File: src/rtl/multicycle_controller.sv
// Multicycle MIPS control FSM. Moore outputs decoded from the current state,
// with mem_ready gating the FETCH IR/PC writes and the MEMWR completion pulse.
// Sequences lw, sw, R-type, beq, addi and j; other opcodes are flagged and skipped.
module multicycle_controller #(
  parameter bit MEM_WAIT_EN = 1'b1
) (
  input  logic       clk,
  input  logic       reset_n,
  input  logic [5:0] opcode,
  input  logic       mem_ready,
  output logic       memread,
  output logic       memwrite,
  output logic       iord,
  output logic       irwrite,
  output logic       pcwrite,
  output logic       branch,
  output logic [1:0] pcsrc,
  output logic       alusrca,
  output logic [1:0] alusrcb,
  output logic [1:0] aluop,
  output logic       regdst,
  output logic       memtoreg,
  output logic       regwrite,
  output logic       instr_done,
  output logic       illegal,
  output logic [3:0] state
);

  typedef enum logic [3:0] {
    StFetch    = 4'd0,
    StDecode   = 4'd1,
    StMemAdr   = 4'd2,
    StMemRd    = 4'd3,
    StMemWb    = 4'd4,
    StMemWr    = 4'd5,
    StExecute  = 4'd6,
    StAluWb    = 4'd7,
    StBranch   = 4'd8,
    StAddiExec = 4'd9,
    StAddiWb   = 4'd10,
    StJump     = 4'd11
  } state_e;

  localparam logic [5:0] OpRtype = 6'b000000;
  localparam logic [5:0] OpLw    = 6'b100011;
  localparam logic [5:0] OpSw    = 6'b101011;
  localparam logic [5:0] OpBeq   = 6'b000100;
  localparam logic [5:0] OpAddi  = 6'b001000;
  localparam logic [5:0] OpJ     = 6'b000010;

  state_e state_q;
  logic   rdy;
  logic   op_legal;

  // With waits disabled every memory access completes in a single cycle.
  assign rdy   = MEM_WAIT_EN ? mem_ready : 1'b1;
  assign state = state_q;

  // Flag opcodes this core does not implement.
  always_comb begin
    op_legal = 1'b0;
    case (opcode)
      OpRtype, OpLw, OpSw, OpBeq, OpAddi, OpJ: op_legal = 1'b1;
      default:                                 op_legal = 1'b0;
    endcase
  end

  // State register and next-state sequencing; reset aborts any instruction.
  always_ff @(posedge clk or negedge reset_n) begin
    if (!reset_n) begin
      state_q <= StFetch;
    end else begin
      case (state_q)
        StFetch:    if (rdy) state_q <= StDecode;
        StDecode: begin
          case (opcode)
            OpLw, OpSw: state_q <= StMemAdr;
            OpRtype:    state_q <= StExecute;
            OpBeq:      state_q <= StBranch;
            OpAddi:     state_q <= StAddiExec;
            OpJ:        state_q <= StJump;
            default:    state_q <= StFetch;
          endcase
        end
        StMemAdr:   state_q <= (opcode == OpLw) ? StMemRd : StMemWr;
        StMemRd:    if (rdy) state_q <= StMemWb;
        StMemWr:    if (rdy) state_q <= StFetch;
        StExecute:  state_q <= StAluWb;
        StAddiExec: state_q <= StAddiWb;
        StMemWb, StAluWb, StAddiWb, StBranch, StJump: state_q <= StFetch;
        default:    state_q <= StFetch;
      endcase
    end
  end

  // Datapath controls decoded from state; unlisted controls stay 0.
  always_comb begin
    memread    = 1'b0;
    memwrite   = 1'b0;
    iord       = 1'b0;
    irwrite    = 1'b0;
    pcwrite    = 1'b0;
    branch     = 1'b0;
    pcsrc      = 2'b00;
    alusrca    = 1'b0;
    alusrcb    = 2'b00;
    aluop      = 2'b00;
    regdst     = 1'b0;
    memtoreg   = 1'b0;
    regwrite   = 1'b0;
    instr_done = 1'b0;
    illegal    = 1'b0;
    case (state_q)
      StFetch: begin
        memread = 1'b1;
        alusrcb = 2'b01;
        // IR and PC only update on the cycle the read completes.
        irwrite = rdy;
        pcwrite = rdy;
      end
      StDecode: begin
        alusrcb = 2'b11;
        illegal = ~op_legal;
      end
      StMemAdr, StAddiExec: begin
        alusrca = 1'b1;
        alusrcb = 2'b10;
      end
      StMemRd: begin
        memread = 1'b1;
        iord    = 1'b1;
      end
      StMemWb: begin
        regwrite   = 1'b1;
        memtoreg   = 1'b1;
        instr_done = 1'b1;
      end
      StMemWr: begin
        memwrite   = 1'b1;
        iord       = 1'b1;
        instr_done = rdy;
      end
      StExecute: begin
        alusrca = 1'b1;
        aluop   = 2'b10;
      end
      StAluWb: begin
        regwrite   = 1'b1;
        regdst     = 1'b1;
        instr_done = 1'b1;
      end
      StBranch: begin
        alusrca    = 1'b1;
        aluop      = 2'b01;
        pcsrc      = 2'b01;
        branch     = 1'b1;
        instr_done = 1'b1;
      end
      StAddiWb: begin
        regwrite   = 1'b1;
        instr_done = 1'b1;
      end
      StJump: begin
        pcsrc      = 2'b10;
        pcwrite    = 1'b1;
        instr_done = 1'b1;
      end
      default: ;
    endcase
  end

endmodule

File: config.mk
export PLATFORM = ihp-sg13g2
export DESIGN_NAME = multicycle_controller
export DESIGN_NICKNAME = d
export VERILOG_FILES = /design/src/rtl/multicycle_controller.sv
export SDC_FILE = /design/constraint.sdc
export NUM_CORES = 1
export LEC_CHECK = 0
export ABC_CLOCK_PERIOD_IN_PS = 1270
export BUFFER_PORTS_ARGS = -buffer_cell sg13g2_buf_2
export CAP_MARGIN = 20
export CELL_PAD_IN_SITES_DETAIL_PLACEMENT = 1
export CELL_PAD_IN_SITES_GLOBAL_PLACEMENT = 1
export CORE_AREA = 18 18 81 84
export CTS_CLUSTER_DIAMETER = 40
export DETAILED_ROUTE_END_ITERATION = 10
export DIE_AREA = 0 0 99 102
export PLACE_DENSITY = 0.67
export SYNTH_ARGS = -nofsm -noshare
export SYNTH_HDL_FRONTEND = slang
export SYNTH_SLANG_ARGS = --single-unit
File: constraint.sdc
create_clock -name clk -period 1.27 [get_ports clk]
set_clock_uncertainty 0.2 [all_clocks]
set_input_delay 0.254 -clock clk [delete_from_list [all_inputs] [get_ports clk]]
set_output_delay 0.254 -clock clk [all_outputs]
set_load 0.01 [all_outputs]
## Word level (Yosys, flattened, before mapping)

Index checks and enable logic that the tools add are counted.

| cells by class | value |
|---|---|
| muxes and demuxes | 22 |
| reductions and logical operators | 11 |
| bitwise operators | 1 |
| eq/ne operators | 19 |

Operators by type and width:

| operator | count |
|---|---|
| $pmux W4 S7 | 1 |
| $pmux W4 S5 | 1 |
| $eq A4 B3 Y1 const B | 4 |
| $eq A4 B4 Y1 const B | 4 |
| $eq A6 B6 Y1 const B | 2 |
| $mux W4 | 3 |
| $mux W1 | 11 |
| $eq A4 B2 Y1 const B | 2 |
| $pmux W2 S2 | 2 |
| $reduce_or A2 Y1 | 4 |
| $eq A6 B2 Y1 const B | 1 |
| $eq A6 B3 Y1 const B | 1 |
| $eq A6 B4 Y1 const B | 1 |
| $logic_not A6 Y1 | 1 |
| $ne A2 B2 Y1 const B | 3 |
| $pmux W2 S3 | 1 |
| $reduce_or A6 Y1 | 1 |
| $reduce_or A5 Y1 | 1 |
| $eq A4 B1 Y1 const B | 1 |
| $logic_not A4 Y1 | 1 |
| $pmux W1 S2 | 2 |
| $reduce_or A4 Y1 | 1 |
| $mux W3 | 1 |
| $reduce_and A3 Y1 | 1 |
| 2 further kinds | 2 |

| word-level totals | value |
|---|---|
| bits of input ports | 9 |
| output and inout port bits | 22 |
| register bits after elaboration | 4 |

## Depth between registers and ports, before layout

Gate-level depths: netlist of run 1.

| depth | value |
|---|---|
| word-level depth | 5 |
| gate-level depth with buffers | 6 |
| mapped depth without buffers | 5 |

## Worst setup path before layout of run 1

OpenSTA, ideal clock, no wires.

| path | value |
|---|---|
| kind | register -> output |
| from | register state_q[3], in the netlist state[3] |
| to | output aluop[0] |
| cell stages (with the launch flop) | 5 |
| setup slack | 38 ps |
| arrival time | 778 ps |
| buffers on the path | 2 |
| cell sequence | dfrbpq_1 buf_2 nand2_1 nor3_1 buf_1 |

| on the way | value |
|---|---|
| cells in the longest elaborated chain, start to end | 2 |
| elaborated cells between the ends (all ways) | 3 |

RTL lines:

| item | RTL line | text |
|---|---|---|
| from (decl) | 51 | `state_e state_q;` |
| from (signal assigned) | 71 | `state_q <= StFetch;` |
| from (signal assigned) | 74 | `StFetch: if (rdy) state_q <= StDecode;` |
| from (signal assigned) | 77 | `OpLw, OpSw: state_q <= StMemAdr;` |
| $eq A4 B4 Y1 or $eq A4 B3 Y1 (tied branches) | 113 | `case (state_q)` |
| $pmux W2 S2 (*) | 113 |  |
| to (decl) | 20 | `output logic [1:0] aluop,` |

Every way passes the cells marked *; elsewhere a longest branch is shown, timed or not.

## Worst setup path in the final report of run 1

| path | value |
|---|---|
| from | input opcode[1] |
| to | output illegal |

| on the way | value |
|---|---|
| cells in the longest elaborated chain, start to end | 5 |
| elaborated cells between the ends (all ways) | 10 |

RTL lines:

| item | RTL line | text |
|---|---|---|
| from (decl) | 9 | `input logic [5:0] opcode,` |
| $eq A6 B6 Y1 (tied with other cells) | 62 | `case (opcode)` |
| $reduce_or A6 Y1 (*) | 62 |  |
| $mux W1 (*) | 62 |  |
| $not A1 Y1 (*) | 123 | `illegal = ~op_legal;` |
| $mux W1 (*) | 113 |  |
| to (decl) | 25 | `output logic illegal,` |

Marked as above.

==> results of run 1 <==
==> timing repair <==
item | CTS | global route
gates resized for setup | 11 | 12
setup endpoints to repair | 15 | 16
setup buffers | 4 | 4
pin swaps | 2 | 1
==> power breakdown <==
part	internal (mW)	total (mW)	switching (mW)
Combinational	0.0967	0.203	0.106
Clock	0.0461	0.0811	0.0348
Sequential	0.185	0.197	0.0122
==> cells in the mapped netlist, drive strengths merged <==
library cell,instances
nor2,13
nand2,8
nor3,7
buf,6
a21oi,5
dfrbpq,4
nand2b,4
nor2b,4
nor4,4
o21ai,4
a221oi,3
inv,3
nand3,3
or2,3
a21o,2
and2,2
xnor2,2
a22oi,1
mux2,1
nand3b,1
==> through the flow <==
step / setup TNS, ps / power (mW)
after floorplan: 0 / 0.289
after global placement: -0.675 / 0.370
after detailed placement: -41.7 / 0.375
after CTS: -62.5 / 0.471
after global routing: -718 / 0.513
final: -62.8 / 0.481
==> metal layers <==
metal / global-route usage / vias to the layer above / wire length, um
Metal5: 0 / - / 0
Metal4: 0 / 0 / 89
Metal3: 0.0554 / 15 / 1130
Metal2: 0.118 / 316 / 1840
Metal1: - / 386 / -
==> placed cells by master (no fill, tap or decap), drive strengths merged <==
cell type	netlist	layout
mux2	1	1
or2	3	3
a22oi	1	1
nand3	3	3
dfrbpq	4	4
inv	3	3
a21oi	5	5
nor2b	4	4
and2	2	2
a21o	2	2
a221oi	3	3
xnor2	2	2
o21ai	4	4
nand2	8	8
nand3b	1	1
nor2	13	13
nor4	4	4
buf	6	60
nor3	7	7
nand2b	4	4
==> worst max-delay path: stages <==
cell,delay (ps)
buf_2,70
nand3_1,150
nor2_1,90
nor2_1,50
nor2_1,80
nor3_2,50
buf_2,90
==> area by class of cell <==
cell class                      count  area share
Clock buffer                        3      0.0182
Multi-Input combinational cell     67       0.494
Timing Repair Buffer               57       0.340
Inverter                            3      0.0121
Sequential cell                     4       0.136
==> cell families (layout without fill, tap and decap cells) <==
| group | count (synthesis) | in the layout | share of synthesized area |
|---|---|---|---|
| flip-flops | 4 | 4 | 0.209 |
| AND/OR/NAND/NOR | 49 | 49 | 0.492 |
| XOR/XNOR | 2 | 2 | 0.0309 |
| buffers and inverters | 9 | 63 | 0.0772 |
| AO/OA/AOI/OAI | 15 | 15 | 0.172 |
| multiplexers | 1 | 1 | 0.0193 |
==> path summary, 6_finish.rpt <==
path / endpoint / depth (start not counted)
worst max-delay path: illegal / 7
worst min-delay path: state[3] / 1
worst max register to register: state[2] / 6
worst min register to register: state[0] / 2
max in group asynchronous: state[1] / 1
min in group clk: state[3] / 4
==> impl_metrics.yaml, run 1 <==
run_status:
  outcome: "complete, but fails checks"
  violations: "negative setup slack"
floorplan:
  n_tap_cell: 0
  die-area_um2: 10100
  rows: 17
  die_w_um: 99
  core_area_um2: 4010
  start_util: 0.234
  num_io_pins: 31
  die_h_um: 102
cells_and_area:
  final_nets: 145
  fin_util: 0.373
  largest_reg_flops: 4
  multi_input_area_um2: 738
  layout-drive-gt1-share: 0.470
  n_antenna_cell: 0
  post-route-cell-area_um2: 1500
  fillCellCount: 327
  area_delta_synth_final_pct: 59.1
  fin_cells: 134
  layout.area.seq_um2: 203
critical_path:
  cp-startpoint: "opcode[1]"
  timing.rr.start: "state[2]"
  worstSetupPathType: "input pin to output pin"
  end_kind: "output pin"
  path_max_fanout: 3
  r2r_setup_slack_ps: 130
  arrival_ps: 840
  crit_path_start_kind: "input pin"
  required_ps: 820
place:
  globalplace.congestion: 0.509
  numPortBuffers: 30
  dp.cells: 124
  dp_hpwl_mm: 2.45
  dpl-instance-area_um2: 1310
  pre_cts_ws_ps: -29.5
synth:
  ys_seq_area_frac: 0.209
  synth_top_area_share: 0.209
  syn_avg_cell_area_um2: 11.7
  synth_area_um2: 940
  synth_area_leaders: "dfrbpq_1 21%, nor2_1 8.5%, nor4_2 7.0%"
  ys_ff_latch: 4
  syn_nets: 89
  postSynthCellCount: 80
  synth-warning-count: 1
  synth.distinct_cells: 26
  yosys.area.top_type: "dfrbpq_1"
cts:
  clk_latency_ps: 140
  cts.hold.buffers_added: 0
  cts_root_buf: "buf_2"
  cts_made_buffers: 3
  clockBufferDepth: 2
  h-tree-depth: 1
  clkTransAtPathRegs_ps: 30
  cts_sinks: 4
  cts_tree: "built"
global_route:
  grt_pass1_wl_mm: 4.74
  antenna_found_initial: 0
  grtUsageTotal: 0.0416
  grt.overflow.total: 0
  grt_max_degree: 9
  grt_pass1_vias: 745
power_and_ir_drop:
  leakage_nw: 149
  ir_drop_v: 0.00184
  power.density_nw_per_um2: 322
sta:
  hold_slack_ps: 110
  layout_setup_ws_ps: -21.7
  drv_slew: 0
  hold_violations: 0
  rsz0062_at_grt: "true"
  fmax_mhz: 774
  slew_headroom: 0.911
  drv_fanout: 0
  setup_viol: 5
  post-route-min-period_ps: 1290
  worst_pin_slew_ps: 222
  period_share: 1.02
routing:
  via_count: 717
  drtPass1Iterations: 4
  totalWireLength_mm: 3.07
  first_iter_violations: 75
  drc: 0
  wl_per_cell_um: 22.9
  via_per_inst: 5.35
  ant_nets: 0
flow_run:
  cap_violations: 0
min_path:
  min_path_type: "input pin to asynchronous set/reset pin"
(Power assumes the default switching activity.)
==> inputs of run 2 (changes only) <==
--- a/config.mk
+++ b/config.mk
@@ -5,7 +5,7 @@
 export SDC_FILE = /design/constraint.sdc
 export NUM_CORES = 1
 export LEC_CHECK = 0
-export ABC_CLOCK_PERIOD_IN_PS = 1270
+export ABC_CLOCK_PERIOD_IN_PS = 1640
 export BUFFER_PORTS_ARGS = -buffer_cell sg13g2_buf_2
 export CAP_MARGIN = 20
 export CELL_PAD_IN_SITES_DETAIL_PLACEMENT = 1
==> constraint.sdc (replaced) <==
create_clock -name clk -period 1.64 [get_ports clk]
set_clock_uncertainty 0.2 [all_clocks]
set_input_delay 0.328 -clock clk [delete_from_list [all_inputs] [get_ports clk]]
set_output_delay 0.328 -clock clk [all_outputs]
set_load 0.01 [all_outputs]
==> impl_metrics.yaml, run 2 (synthesized netlist as in run 1, its figures left out) <==
run_status:
  outcome: "completed"
critical_path:
  arrival_ps: 970
  cp_slowest_cell: "dfrbpq_1"
  cp_cell_sequence: "inv_2 -> nor2_2 -> nand2_1 -> nor3_1 -> buf_2"
  timing.rr.start: "state[3]"
  crit_path_start_kind: "register"
  cpPeakStageDelay_ps: 270
  r2r_setup_slack_ps: 380
  path_max_fanout: 7
  reg2reg_depth: 5
  end_kind: "output pin"
  worstSetupPathType: "register to output pin"
  required_ps: 1110
  r2r_end: "state[2]"
place:
  dpl-instance-area_um2: 1190
  globalplace.congestion: 0.514
  numPortBuffers: 30
  pre_cts_ws_ps: 199
  dp_hpwl_mm: 2.42
routing:
  first_iter_violations: 55
  route.layer.metal2.wl_mm: 1.69
  dr_wl_metal4_um: 0
  via_count: 627
  via_per_inst: 5.60
  drc: 0
  ant_nets: 0
  route.metal3.wl_mm: 1.14
  totalWireLength_mm: 2.83
  wl_per_cell_um: 25.3
  drtPass1Iterations: 3
sta:
  tns_ps: 0
  layout_setup_ws_ps: 142
  drv_slew: 0
  slew_headroom: 0.928
  fmax_mhz: 668
  setup_viol: 0
  post-route-min-period_ps: 1500
  rsz0062_at_grt: "false"
  hold_violations: 0
  period_share: 0.913
  worst_pin_slew_ps: 180
  drv_fanout: 0
power_and_ir_drop:
  swShare: 0.305
  power_frac_seq: 0.448
  combinationalPowerShare: 0.378
  power.density_nw_per_um2: 276
  pwr-share-clk: 0.174
  p_int_uw: 234
  ir_drop_v: 0.00340
  leakage_nw: 167
  p_sw_uw: 103
floorplan:
  rows: 17
  die-area_um2: 10100
  num_io_pins: 31
  n_tap_cell: 0
  die_h_um: 102
  start_util: 0.234
  core_area_um2: 4010
  die_w_um: 99
global_route:
  grt_pass1_wl_mm: 4.51
  grt.overflow.total: 0
  grt_max_degree: 9
  grtUsageTotal: 0.0406
  grt_pass1_vias: 694
  antenna_found_initial: 0
cts:
  cts_root_buf: "buf_2"
  clockBufferDepth: 2
  h-tree-depth: 1
  cts_resized: 0
  clkTransAtPathRegs_ps: 30
  cts_made_buffers: 3
  cts_sinks: 4
  clk_latency_ps: 140
  cts_setup_buffers: 0
  cts.hold.buffers_added: 0
  cts_tree: "built"
cells_and_area:
  largest_reg_flops: 4
  area_delta_synth_final_pct: 29.9
  fin_util: 0.305
  layout-drive-gt1-share: 0.357
  mostFrequentLayoutCell: "buf_2"
  final_nets: 123
  post-route-cell-area_um2: 1220
  n_antenna_cell: 0
  final_cell_mix: "33 x buf_2, 11 x nor2_1, 8 x nand2_1"
  fillCellCount: 325
min_path:
  min_path_type: "input pin to asynchronous set/reset pin"
flow_run:
  cap_violations: 0
run 2: layout make-up:
type                       count  area, um^2  area share
clock buffer                   3        27.2      0.0223
inverter                       3        18.1      0.0149
timing repair buffer          35         308       0.253
multi-input combinational     67         671       0.550
sequential                     4         196       0.160
run 2: critical path, delay by kind of cell (launching register included):
kind | cells | cell delay [ps]
flops | 1 | 270
buf+inv | 2 | 230
simple gates | 3 | 340
run 2: how the worst max path moves through the flow:
| stage | start | slack, ps | to | depth (start not counted) |
|---|---|---|---|---|
| after floorplan | state[3] | 330 | aluop[0] | 4 |
| after global placement | opcode[0] | 230 | illegal | 7 |
| after detailed placement | opcode[0] | 200 | illegal | 7 |
| after CTS | state[0] | 120 | illegal | 5 |
| after global routing | state[0] | 20 | illegal | 5 |
| final | state[0] | 140 | illegal | 5 |
run 2: routing by layer:
metal   track usage  part of all wire
Metal2        0.115              0.60
Metal3       0.0539              0.40
Metal4            0                 0
Metal5            0                 0
run 2: power by group through the flow:
| stage | sequential [mW] | combinational, mW | clock (mW) |
|---|---|---|---|
| after floorplan | 0.147 | 0.0763 | 0 |
| after global placement | 0.152 | 0.126 | 0 |
| after detailed placement | 0.152 | 0.130 | 0 |
| after CTS | 0.151 | 0.130 | 0.0594 |
| after global routing | 0.152 | 0.144 | 0.0665 |
| final | 0.151 | 0.127 | 0.0587 |
run 2: through the flow:
stage	power, mW	instances	hold slack, ps
2_1_floorplan	0.224	80	212
3_3_place_gp	0.277	109	260
3_5_place_dp	0.282	109	257
4_1_cts	0.341	112	186
5_1_grt	0.362	112	177
6_report	0.337	112	186
